$ cat config.mk
export PLATFORM = ihp-sg13g2
export DESIGN_NAME = jump_controller
export DESIGN_NICKNAME = d
export VERILOG_FILES = /design/src/rtl/jump_ctrl_pkg.sv /design/src/rtl/jump_ctrl_step_prescaler.sv /design/src/rtl/jump_controller.sv
export SDC_FILE = /design/constraint.sdc
export NUM_CORES = 1
export LEC_CHECK = 0
export BUFFER_PORTS_ARGS = -buffer_cell sg13g2_buf_4
export CAP_MARGIN = 10
export CORE_AREA = 20 20 83 86
export CTS_BUF_LIST = sg13g2_buf_2 sg13g2_buf_4 sg13g2_buf_8
export DETAILED_ROUTE_END_ITERATION = 8
export DIE_AREA = 0 0 103 106
export PLACE_DENSITY = 0.57
export SLEW_MARGIN = 15
export SYNTH_ARGS = -nofsm -noshare
export SYNTH_HDL_FRONTEND = slang
export SYNTH_HIERARCHICAL = 1
export SYNTH_SLANG_ARGS = --single-unit
$ cat constraint.sdc
create_clock -name clk -period 1 [get_ports clk]
set_clock_uncertainty 0.15 [all_clocks]
set_input_delay 0.15 -clock clk [delete_from_list [all_inputs] [get_ports clk]]
set_output_delay 0.15 -clock clk [all_outputs]
set_load 0.005 [all_outputs]
$ cat src/rtl/jump_ctrl_pkg.sv
// Shared types and default constants for the player jump controller.
package jump_ctrl_pkg;

  typedef enum logic [1:0] {
    GROUNDED = 2'd0,
    ASCEND   = 2'd1,
    APEX     = 2'd2,
    FALL     = 2'd3
  } jump_state_t;

  localparam int DEF_TICK_DIV   = 4;
  localparam int DEF_JUMP_STEPS = 16;
  localparam int DEF_HANG_STEPS = 2;

  // Larger of two integers; sizes the shared ascent/hang step counter.
  function automatic int max_int(input int a, input int b);
    return (a > b) ? a : b;
  endfunction

endpackage

$ cat src/rtl/jump_ctrl_step_prescaler.sv
// Free-running motion-step divider: asserts step once every TICK_DIV clocks.
module step_prescaler #(
  parameter int TICK_DIV = 4
) (
  input  logic clk,
  input  logic reset_n,
  output logic step
);

  // A one-clock divider still needs a 1-bit counter to stay legal.
  localparam int CW = (TICK_DIV > 1) ? $clog2(TICK_DIV) : 1;
  localparam logic [CW-1:0] LAST = CW'(TICK_DIV - 1);

  logic [CW-1:0] count;

  // Count 0..TICK_DIV-1 and wrap; never restarted by anything but reset.
  always_ff @(posedge clk or negedge reset_n) begin
    // NOTE: clocked state uses non-blocking assignments so every register
    // samples pre-edge values, independent of statement order.
    if (!reset_n) begin
      count <= '0;
    end else if (count == LAST) begin
      count <= '0;
    end else begin
      count <= count + 1'b1;
    end
  end

  assign step = (count == LAST);

endmodule

$ cat src/rtl/jump_controller.sv
// Player vertical-motion sequencer: turns a jump button and ground contact
// into rate-limited one-cycle jump / gravity_on pulses.
// Optional feature macro: JUMP_CTRL_DOUBLE_JUMP_EN (one mid-air jump per landing).
module jump_controller
  import jump_ctrl_pkg::*;
#(
  parameter int TICK_DIV   = DEF_TICK_DIV,
  parameter int JUMP_STEPS = DEF_JUMP_STEPS,
  parameter int HANG_STEPS = DEF_HANG_STEPS
) (
  input  logic       clk,
  input  logic       reset_n,
  input  logic       jump_btn,
  input  logic       on_ground,
  output logic       jump,
  output logic       gravity_on,
  output logic       airborne,
  output logic [1:0] state
);

  localparam int CNT_MAX = max_int(JUMP_STEPS, HANG_STEPS);
  localparam int CNT_W   = $clog2(CNT_MAX + 1);

  localparam logic [CNT_W-1:0] JUMP_LOAD = CNT_W'(JUMP_STEPS);
  localparam logic [CNT_W-1:0] HANG_LOAD = CNT_W'(HANG_STEPS);
  localparam logic [CNT_W-1:0] CNT_ONE   = CNT_W'(1);

  jump_state_t      cur_state, nxt_state;
  logic [CNT_W-1:0] step_cnt, nxt_cnt;
  logic             btn_q;
  logic             press;
  logic             step;
  logic             nxt_jump, nxt_grav;
  logic             air_jump_req;

  step_prescaler #(
    .TICK_DIV (TICK_DIV)
  ) u_prescaler (
    .clk     (clk),
    .reset_n (reset_n),
    .step    (step)
  );

  // Rising-edge press detect; btn_q resets high so a button held through
  // reset must be released before it can trigger a jump.
  always_ff @(posedge clk or negedge reset_n) begin
    if (!reset_n) begin
      btn_q <= 1'b1;
    end else begin
      btn_q <= jump_btn;
    end
  end

  assign press = jump_btn & ~btn_q;

`ifdef JUMP_CTRL_DOUBLE_JUMP_EN
  logic air_jump_avail;

  assign air_jump_req = press & air_jump_avail;

  // One air jump per landing: re-armed on entry to GROUNDED, spent when
  // an airborne press restarts the ascent.
  always_ff @(posedge clk or negedge reset_n) begin
    if (!reset_n) begin
      air_jump_avail <= 1'b1;
    end else if (cur_state != GROUNDED && nxt_state == GROUNDED) begin
      air_jump_avail <= 1'b1;
    end else if ((cur_state == APEX || cur_state == FALL) && nxt_state == ASCEND) begin
      air_jump_avail <= 1'b0;
    end
  end
`else
  // Without the feature every airborne press is discarded.
  assign air_jump_req = 1'b0;
`endif

  // Next-state, step-counter and pulse decisions for the airborne FSM.
  always_comb begin
    // NOTE: every output of this block gets a default first, so no path
    // leaves one unassigned and no latch is inferred.
    nxt_state = cur_state;
    nxt_cnt   = step_cnt;
    nxt_jump  = 1'b0;
    nxt_grav  = 1'b0;
    case (cur_state)
      GROUNDED: begin
        // Walking off a ledge wins over a simultaneous press.
        if (!on_ground) begin
          nxt_state = FALL;
        end else if (press) begin
          nxt_state = ASCEND;
          nxt_cnt   = JUMP_LOAD;
        end
      end
      ASCEND: begin
        // Ground contact and presses are both ignored while rising.
        if (step) begin
          nxt_jump = 1'b1;
          nxt_cnt  = step_cnt - 1'b1;
          if (step_cnt == CNT_ONE) begin
            if (HANG_STEPS == 0) begin
              nxt_state = FALL;
            end else begin
              nxt_state = APEX;
              nxt_cnt   = HANG_LOAD;
            end
          end
        end
      end
      APEX: begin
        if (air_jump_req) begin
          nxt_state = ASCEND;
          nxt_cnt   = JUMP_LOAD;
        end else if (step) begin
          nxt_cnt = step_cnt - 1'b1;
          if (step_cnt == CNT_ONE) begin
            nxt_state = FALL;
          end
        end
      end
      FALL: begin
        // Landing is tested first, so the landing cycle never pulses gravity.
        if (on_ground) begin
          nxt_state = GROUNDED;
        end else if (air_jump_req) begin
          nxt_state = ASCEND;
          nxt_cnt   = JUMP_LOAD;
        end else if (step) begin
          nxt_grav = 1'b1;
        end
      end
      default: begin
        nxt_state = GROUNDED;
      end
    endcase
  end

  // State, counter and registered outputs.
  always_ff @(posedge clk or negedge reset_n) begin
    if (!reset_n) begin
      cur_state  <= GROUNDED;
      step_cnt   <= '0;
      jump       <= 1'b0;
      gravity_on <= 1'b0;
      airborne   <= 1'b0;
    end else begin
      cur_state  <= nxt_state;
      step_cnt   <= nxt_cnt;
      jump       <= nxt_jump;
      gravity_on <= nxt_grav;
      airborne   <= (nxt_state != GROUNDED);
    end
  end

  assign state = cur_state;

endmodule

After elaboration in Yosys (flattened, before gate mapping)
Index checks and enable logic that the tools add are counted.

storage, ports and cells
  flip-flop bits (word level) = 13
  bits of input ports = 4
  output and inout bits = 5

operators by class
  add/subtract/negate cells = 2
  equality and inequality tests = 9
  mux-type cells = 19
  bitwise logic cells = 3
  reductions and logical operators = 3

operator list
  operator                                           number
  two-way mux 5 bit                                  5
  two-way mux 2 bit                                  8
  case mux 5 bit (3 select lines)                    1
  inequality test 2 bit (second input constant)      4
  case mux 2 bit (4 select lines)                    1
  == test 2 bit (second input constant)              3
  == test 5 x 1 -> 1 bit (second input constant)     1
  AND reduction 5 bit                                1
  subtractor 5 x 1 -> 5 bit (second input constant)  1
  two-way mux 1 bit                                  4
  adder 2 x 1 -> 2 bit (second input constant)       1
  == test 2 x 1 -> 1 bit (second input constant)     1
  zero test 2 bit                                    1
  inverter 1 bit                                     2
  nonzero test 2 bit                                 1
  bitwise AND 1 bit                                  1

Logic depth before layout (Yosys ltp)
Gate-level depths: netlist (run 1).

  depth in word-level cells = 6
  gate-level depth with buffers = 5

By module
The synthesis (run 1) kept the hierarchy.

by module, submodules not included
  module           instances  cells each  area an instance (um^2)  seq. area each (um^2)
  jump_controller  1          57          987.0                    538.9
  step_prescaler   1          5           127.0                    98.0

Worst setup path after synthesis (run 1)
OpenSTA, ideal clock, no wires.

  path type = reg2reg
  start point = register u_prescaler.count[0]
  end point = register cur_state[1], in the netlist state[1]
  setup time = 123 ps
  data arrival time = 762 ps
  data required time = 727 ps
  path slack = -35 ps
  cell stages (with the launch flop) = 6
  path buffers = 0
  cell sequence = dfrbpq_1 > and2_1 > nand2b_1 > nor4_1 > a21oi_1 > a21oi_1

on the way
  cells in the longest elaborated chain, start to end = 3

RTL lines
  item                                  line                                           text
  start: declaration                    jump_ctrl_step_prescaler.sv:14                 logic [CW-1:0] count;
  start signal: assignment              jump_ctrl_step_prescaler.sv:25                 count <= count + 1'b1;
  == test 2 bit (*)                     jump_ctrl_step_prescaler.sv:29                 assign step = (count == LAST);
  via step                              jump_controller.sv:32                          logic step;
  two-way mux 2 bit (on tied branches)  jump_controller.sv:114, jump_controller.sv:97
  case mux 2 bit (4 select lines) (*)   jump_controller.sv:85                          case (cur_state)
  via nxt_state[1]                      jump_controller.sv:28                          jump_state_t cur_state, nxt_state;
  end signal: assignment                jump_controller.sv:147                         cur_state <= nxt_state;
  end: declaration                      jump_controller.sv:28

Mark *: on every way through the listed nets, which the timed path passes. The rest lies on a longest branch.
A chain may end at the register's enable or synchronous reset.

Final worst setup path (run 1)
  start point = register u_prescaler.count[0]
  end point = register cur_state[0], in the netlist state[0]

The elaborated chain is that of the path after synthesis.

==> results of run 1 <==
[cell type report]
type | count | area, sq um
Fill cell | 248 | 2330
Inverter | 4 | 21.8
Clock buffer | 3 | 27.2
Multi-Input combinational cell | 44 | 450
Sequential cell | 13 | 640
Timing Repair Buffer | 28 | 296
Clock inverter | 1 | 5.44
[flip-flops by register name (all words and copies together) (netlist names)]
| register | count |
|---|---|
| u_prescaler/count | 2 |
| jump | 1 |
| step_cnt | 5 |
| state | 2 |
| gravity_on | 1 |
| airborne | 1 |
| btn_q | 1 |
[worst register-to-register path: cells and delay by family, from the launching register on]
family	cells	stage delay (ns)
DFF	1	0.20
AOI/OAI and AO/OA	1	0.11
and+or+nand+nor	4	0.41
[report_power, final]
part / internal (mW) / switching (mW)
Clock: 0.0635 / 0.110
Combinational: 0.279 / 0.227
Sequential: 0.900 / 0.0977
[layer usage]
metal | GRT usage [%] | up-vias
Metal2 | 6.90 | 242
Metal4 | 0 | 0
Metal3 | 3.72 | 6
Metal5 | 0 | -
Metal1 | - | 287
[through the flow]
| stage | setup slack [ns] | power [mW] |
|---|---|---|
| 2_1_floorplan | 0.000125 | 1.26 |
| 3_3_place_gp | -0.0102 | 1.45 |
| 3_5_place_dp | -0.0130 | 1.46 |
| 4_1_cts | -0.0112 | 1.65 |
| 5_1_grt | -0.111 | 1.76 |
| 6_report | -0.0141 | 1.68 |
[kinds of logic (layout without fill, tap and decap cells)]
| family | after synthesis | count (layout) | share of synthesized area [%] |
|---|---|---|---|
| AOI/OAI and AO/OA | 14 | 14 | 13.5 |
| DFF | 13 | 13 | 57.2 |
| buffers and inverters | 5 | 36 | 4.07 |
| and+or+nand+nor | 28 | 28 | 22.6 |
| xor gates and xnor gates | 2 | 2 | 2.61 |
[worst max-delay path by stage]
stage / to / slack, ns / cells past startpoint
6_report: state[0] / -0.01 / 5
5_1_grt: state[0] / -0.11 / 5
4_1_cts: state[0] / -0.01 / 5
3_5_place_dp: state[0] / -0.01 / 5
3_3_place_gp: state[1] / -0.01 / 5
2_1_floorplan: step_cnt[4] / 0.0001 / 5
[what timing repair did]
| action | in CTS | in global routing |
|---|---|---|
| setup buffers | 2 | 2 |
| setup endpoints to repair | 5 | 7 |
| gates resized for setup | 4 | 1 |
| hold endpoints to repair | 1 | 0 |
| hold buffers | 1 | 0 |
| pin swaps | 7 | 6 |
[cell usage after synthesis]
cell / n
a21oi_1: 6
a221oi_1: 2
nor2b_1: 2
xor2_1: 2
nor3_2: 1
a22oi_1: 1
nor4_1: 1
and3_1: 2
nand3_1: 1
inv_1: 4
o21ai_1: 2
buf_8: 1
nor3_1: 3
nor2_2: 1
nand2b_1: 2
a21o_1: 3
dfrbpq_1: 13
nor2_1: 6
and2_1: 4
nand2_1: 5
==> results.toml, run 1 <==
[critical_path]
critPathTopFamily = "simple AND/OR/NAND/NOR gates"
r2r-end = "state[0]"
r2r_cells = 5
crit_type = "reg2reg"
cp_num_buf_inv = 0
crit_chain = "and2_1, nand2b_1, nor4_2, nor3_1, a221oi_1"
r2r_slack_ns = -0.01
required_ns = 0.88
cp-end-kind = "flop"
startpoint_type = "flop"
r2r-start = "u_prescaler/count[0]"
startpoint = "u_prescaler/count[0]"
critical-path-max-stage-delay_ns = 0.20
worstPathArrival_ns = 0.89
critPathSlowestCell = "dfrbpq_1"
crit_fanout = 3

[place]
portBuffers = 8
dp_hpwl_um = 1410
dpl.cell_count = 84
dpl_cell_area_sq_um = 1340
place_congestion = 0.495

[synthesis]
netlist_area_sq_um = 1110
yosysTopAreaCell = "dfrbpq_1"
synth_cell_types = 20
synth_seq_cells = 13
yosysWarnings = 4
avgSynthCellArea_sq_um = 18.0
synth_top_area_share_pct = 57.2
ys_top_cells_by_area = "dfrbpq_1 (57%), a21oi_1 (4.9%), nor2_1 (3.9%)"
seq_area_frac_synth_pct = 57.2
syn_nets = 66
syn_inst = 62

[final_layout]
layout_commonest_cell = "buf_1"
final-instance-count-excl-fill = 93
syn2layout_area_growth_pct = 29.3
utilization_pct = 38.2
mostFrequentLayoutCells = "buf_1 (13), dfrbpq_1 (11), buf_2 (8), buf_4 (8)"
post-route-cell-area_sq_um = 1440
finalNetCount = 98
layout-drive-gt1-share_pct = 24.7
diodes = 0

[detailed_routing]
wl_um = 1880
drt.antenna.violating_nets = 0
wl_per_cell_um = 20.2
drt-initial-drc-count = 31
via_count = 535
first_pass_iters = 3
drc = 0
via_per_inst = 5.75
drt-metal2-wl_um = 1000
highest_layer = "Metal4"
wl_metal4_um = 40
wl_metal3_um = 832

[floorplan]
initial_utilization_pct = 29.5
taps = 0
ioPinCount = 9
die_y_um = 106
die_w_um = 103
core_area_sq_um = 3770
dieArea_sq_um = 10900
num_rows = 16

[sta]
maxSlewViolCount = 0
rsz0062_at_grt = "yes"
setup_tns_ns = -0.0144
hold_viol_final = 0
worst_pin_slew_ns = 0.201
drv_fanout = 0
slew_headroom_pct = 92.0
layout_min_cycle_time_ns = 1.01
layout_setup_ws_ns = -0.0141
max_freq_ghz = 0.986
setup_violations = 2
min_period_over_period_pct = 101
whs_ns = 0.0246

[run]
max_cap_violations = 0

[global_routing]
gr-usage-all-layers_pct = 2.53
grt_max_degree = 8
grt_pass1_wl_um = 2920
grt_pass1_vias = 490
overflow = 0
antenna_found_initial = 0

[cts]
clockBufferDepth = 2
cts-root-buf = "buf_2"
cts_tree = "done"
clock_latency_ns = 0.18
htreeDepth = 1
clk_pin_slew_ns = 0.08
numClockSinks = 13
numCtsBuffers = 3

[power]
vdd_ir_drop_max_mv = 6.45
p_leak_nw = 152
p_per_area_nw_per_um2 = 1160

[run_status]
status = "finished with violations"
violations = "setup timing"

[min_path]
min_path_type = "in2async"
(Power assumes the default switching activity.)
==> run 2: changes to the inputs <==
- CTS_BUF_LIST: sg13g2_buf_2 sg13g2_buf_4 sg13g2_buf_8 -> sg13g2_buf_4
==> results.toml, run 2 (synthesis results as in run 1) <==
[sta]
max_freq_ghz = 0.996
setup_violations = 2
drv_fanout = 0
min_period_over_period_pct = 100
worst_pin_slew_ns = 0.203
maxSlewViolCount = 0
whs_ns = 0.0319
layout_setup_ws_ns = -0.00395
setup_tns_ns = -0.00770
layout_min_cycle_time_ns = 1.00
hold_viol_final = 0
slew_headroom_pct = 91.9
rsz0062_at_grt = "yes"

[detailed_routing]
via_per_inst = 5.65
via_count = 525
first_pass_iters = 2
wl_per_cell_um = 20.1
drt-initial-drc-count = 36
drt.antenna.violating_nets = 0
drc = 0
wl_um = 1870

[place]
dp_slack_ns = -0.0130
place_congestion = 0.495
portBuffers = 8
dp_hpwl_um = 1410

[critical_path]
r2r_cells = 5
crit_fanout = 3
crit_path_end = "state[0]"
startpoint_type = "flop"
cp-end-kind = "flop"
required_ns = 0.87
startpoint = "u_prescaler/count[0]"
r2r_slack_ns = -0.004
r2r-start = "u_prescaler/count[0]"
worstPathArrival_ns = 0.88
r2r-end = "state[0]"
crit_type = "reg2reg"

[final_layout]
mostFrequentLayoutCells = "buf_1 (14), buf_4 (11), dfrbpq_1 (10)"
utilization_pct = 38.4
layout-drive-gt1-share_pct = 23.7
finalNetCount = 98
largest_reg_flops = 5
syn2layout_area_growth_pct = 30.1
diodes = 0
regMostFlops = "step_cnt"
layout_commonest_cell = "buf_1"

[floorplan]
num_rows = 16
taps = 0
die_y_um = 106
initial_utilization_pct = 29.5
die_w_um = 103
ioPinCount = 9
core_area_sq_um = 3770
dieArea_sq_um = 10900

[cts]
numCtsBuffers = 3
cts_tree = "done"
cts-root-buf = "buf_4"
clk_pin_slew_ns = 0.05
clockBufferDepth = 2
htreeDepth = 1
numClockSinks = 13
clock_latency_ns = 0.17

[run_status]
status = "finished with violations"
violations = "setup timing"

[global_routing]
grt_max_degree = 8
grt_pass1_wl_um = 2930
gr-usage-all-layers_pct = 2.52
overflow = 0
antenna_found_initial = 0
grt_pass1_vias = 503

[min_path]
min_path_type = "in2async"

[power]
p_leak_nw = 150
vdd_ir_drop_max_mv = 6.27
p_per_area_nw_per_um2 = 1190

[run]
max_cap_violations = 0
[run 2: cell types whose count changed in the layout (fill, tap and decap cells not counted)]
| cell | delta |
|---|---|
| nor3_2 | -1 |
| nor3_1 | +1 |
| dfrbpq_2 | +1 |
| buf_2 | -4 |
| buf_4 | +3 |
| dfrbpq_1 | -1 |
| buf_1 | +1 |
[run 2: routing by layer]
metal / vias up / global-route usage, % / routed length [um]
Metal4: 0 / 0 / 33
Metal3: 6 / 3.82 / 832
Metal5: - / 0 / 0
Metal2: 233 / 6.71 / 1010
Metal1: 286 / - / -
[run 2: stage by stage]
step | cell area [sq um] | std cells | power [mW]
3_3_place_gp | 1340 | 84 | 1.45
2_1_floorplan | 1120 | 62 | 1.26
3_5_place_dp | 1340 | 84 | 1.46
4_1_cts | 1410 | 90 | 1.70
5_1_grt | 1450 | 93 | 1.81
6_report | 1450 | 93 | 1.73
[run 2: layout make-up]
cell class	instances	area, sq um
clock buffers	3	43.5
clock inverters	1	5.44
fillers	253	2320
inverters	4	21.8
multi-input cells	44	443
flip-flops and latches	13	642
repair buffers	28	294
[run 2: worst max-delay path: stages, from the launching register on]
cell and delay (ns):
dfrbpq_1 0.19, and2_1 0.10, nand2b_1 0.09, nor4_2 0.15, nor3_1 0.07, a221oi_1 0.11
[run 2: report_power, final]
group	switching [mW]	internal, mW	total [mW]
Sequential	0.0916	0.905	0.997
Clock	0.108	0.114	0.222
Combinational	0.231	0.275	0.506
Total	0.431	1.29	1.73
[run 2: what timing repair did]
item | in CTS | in global routing
cloned | 0 | 0
hold buffers | 1 | 0
hold endpoints to repair | 1 | 0
pin swaps | 5 | 7
setup buffers | 1 | 3
setup endpoints to repair | 4 | 7
gates resized for setup | 2 | 2
[run 2: worst min path at each step]
stage	from	to	slack, ns	cells past startpoint
finish	reset_n	u_prescaler/count[1]	0.03	1
global route	reset_n	u_prescaler/count[0]	0.02	1
CTS	reset_n	u_prescaler/count[0]	0.03	1
detailed placement	jump_btn	btn_q	0.13	2
global placement	jump_btn	btn_q	0.13	2
floorplan	jump_btn	btn_q	0.05	1
==> run 3: changes to the inputs <==
==> constraint.sdc (replaced) <==
create_clock -name clk -period 1 [get_ports clk]
set_clock_uncertainty 0.15 [all_clocks]
set_input_delay 0 -clock clk [delete_from_list [all_inputs] [get_ports clk]]
set_output_delay 0 -clock clk [all_outputs]
set_load 0.005 [all_outputs]
==> results.toml, run 3 (synthesis results as in run 1) <==
[power]
vdd_ir_drop_max_mv = 10.5
p_per_area_nw_per_um2 = 1180
total_power_mw = 1.76
p_leak_nw = 149

[final_layout]
multi_input_area_sq_um = 452
mostFrequentLayoutCells = "buf_1 (15), buf_4 (11), dfrbpq_1 (10)"
seqCellArea_sq_um = 642
layout_commonest_cell = "buf_1"
layout-drive-gt1-share_pct = 26.0
finalNetCount = 101
largest_reg_flops = 5
regMostFlops = "step_cnt"
n_fill_cell = 245
syn2layout_area_growth_pct = 34.5
diodes = 0

[critical_path]
startpoint = "state[0]"
r2r-start = "state[0]"
startpoint_type = "flop"
crit_fanout = 4
cp-end-kind = "flop"
worstPathArrival_ns = 0.88
crit_chain = "buf_2, nor2_2, buf_1, a21o_1, a221oi_1"
required_ns = 0.88
r2r-end = "state[0]"
r2r_cells = 5
critical-path-max-stage-delay_ns = 0.20
crit_type = "reg2reg"
critPathSlowestCell = "dfrbpq_2"
crit_path_end = "state[0]"
r2r_slack_ns = -0.00008

[sta]
hold_viol_final = 0
drv_fanout = 0
maxSlewViolCount = 0
layout_setup_ws_ns = -0.0000753
rsz0062_at_grt = "yes"
min_period_over_period_pct = 100
worst_pin_slew_ns = 0.203
max_freq_ghz = 1.00
layout_min_cycle_time_ns = 1.00
setup_violations = 1
slew_headroom_pct = 91.9

[cts]
clk_pin_slew_ns = 0.05
cts-root-buf = "buf_4"
numClockSinks = 13
htreeDepth = 1
cts_tree = "done"
clockBufferDepth = 2
numCtsBuffers = 3
clock_latency_ns = 0.17

[detailed_routing]
wl_metal4_um = 50
wl_um = 2020
wl_metal3_um = 856
first_pass_iters = 4
drt-initial-drc-count = 21
drc = 0
via_count = 535
via_per_inst = 5.57
drt.antenna.violating_nets = 0
wl_per_cell_um = 21.1
highest_layer = "Metal4"
drt-metal2-wl_um = 1110

[floorplan]
ioPinCount = 9
num_rows = 16
dieArea_sq_um = 10900
initial_utilization_pct = 29.5
taps = 0
die_w_um = 103
die_y_um = 106
core_area_sq_um = 3770

[run]
max_cap_violations = 0

[run_status]
violations = "setup timing"
status = "finished with violations"

[global_routing]
overflow = 0
antenna_found_initial = 0
grt_max_degree = 9
grt_pass1_wl_um = 3070
grt_pass1_vias = 506
gr-usage-all-layers_pct = 2.67

[place]
dp_slack_ns = 0.00608
portBuffers = 8
place_congestion = 0.483
dp_hpwl_um = 1420

[min_path]
min_path_type = "in2reg"
-- run 3: changes by cell type in the layout (fill, tap and decap cells not counted), sizes merged --
cell         previous run  this run
buf                    30        31
dlygate4sd3             1         3
-- run 3: final cells by class --
type | count | share of cell area, %
inverters | 4 | 1.45
repair buffers | 31 | 22.3
clock buffers | 3 | 2.91
flip-flops and latches | 13 | 42.9
clock inverters | 1 | 0.363
multi-input cells | 44 | 30.1
-- run 3: layer usage --
layer	vias up	track usage [%]
Metal5	-	0
Metal4	0	0
Metal3	10	3.92
Metal2	233	7.26
Metal1	292	-
-- run 3: critical path: cells and delay by family (launching register included) --
kind                   cells  cell delay (ns)
buffers and inverters      2             0.17
AO/OA/AOI/OAI              2             0.28
flip-flops                 1             0.20
AND/OR/NAND/NOR            1             0.06
-- run 3: repair_timing --
item,in CTS,in global routing
hold buffers,3,0
endpoints found under the hold margin,12,0
setup buffers,0,6
gates cloned,0,0
resized for setup,1,7
pin swaps,3,6
setup endpoints to repair,2,7
-- run 3: worst min-delay path by stage --
stage / from / to / slack, ns / cells past startpoint
after CTS: on_ground / step_cnt[1] / 0.04 / 5
after global placement: jump_btn / btn_q / -0.02 / 2
after floorplan: jump_btn / btn_q / -0.1 / 1
after global routing: on_ground / step_cnt[1] / 0.06 / 5
after detailed placement: jump_btn / btn_q / -0.02 / 2
final: on_ground / step_cnt[1] / 0.05 / 5
-- run 3: through the flow --
step | util [%] | setup TNS [ns] | hold WS [ns] | cells | area (sq um)
floorplan | - | 0 | -0.0992 | 62 | 1120
global placement | 35.1 | -0.0194 | -0.0201 | 83 | 1330
detailed placement | 35.1 | 0 | -0.0177 | 83 | 1330
CTS | 37.8 | 0 | 0.0450 | 90 | 1430
global route | 39.7 | -0.244 | 0.0594 | 96 | 1500
finish | 39.7 | -0.0000753 | 0.0454 | 96 | 1500
-- run 3: power breakdown --
group | total (mW) | internal (mW) | switching (mW)
registers | 0.999 | 0.905 | 0.0939
logic | 0.539 | 0.295 | 0.244
clock network | 0.224 | 0.114 | 0.110
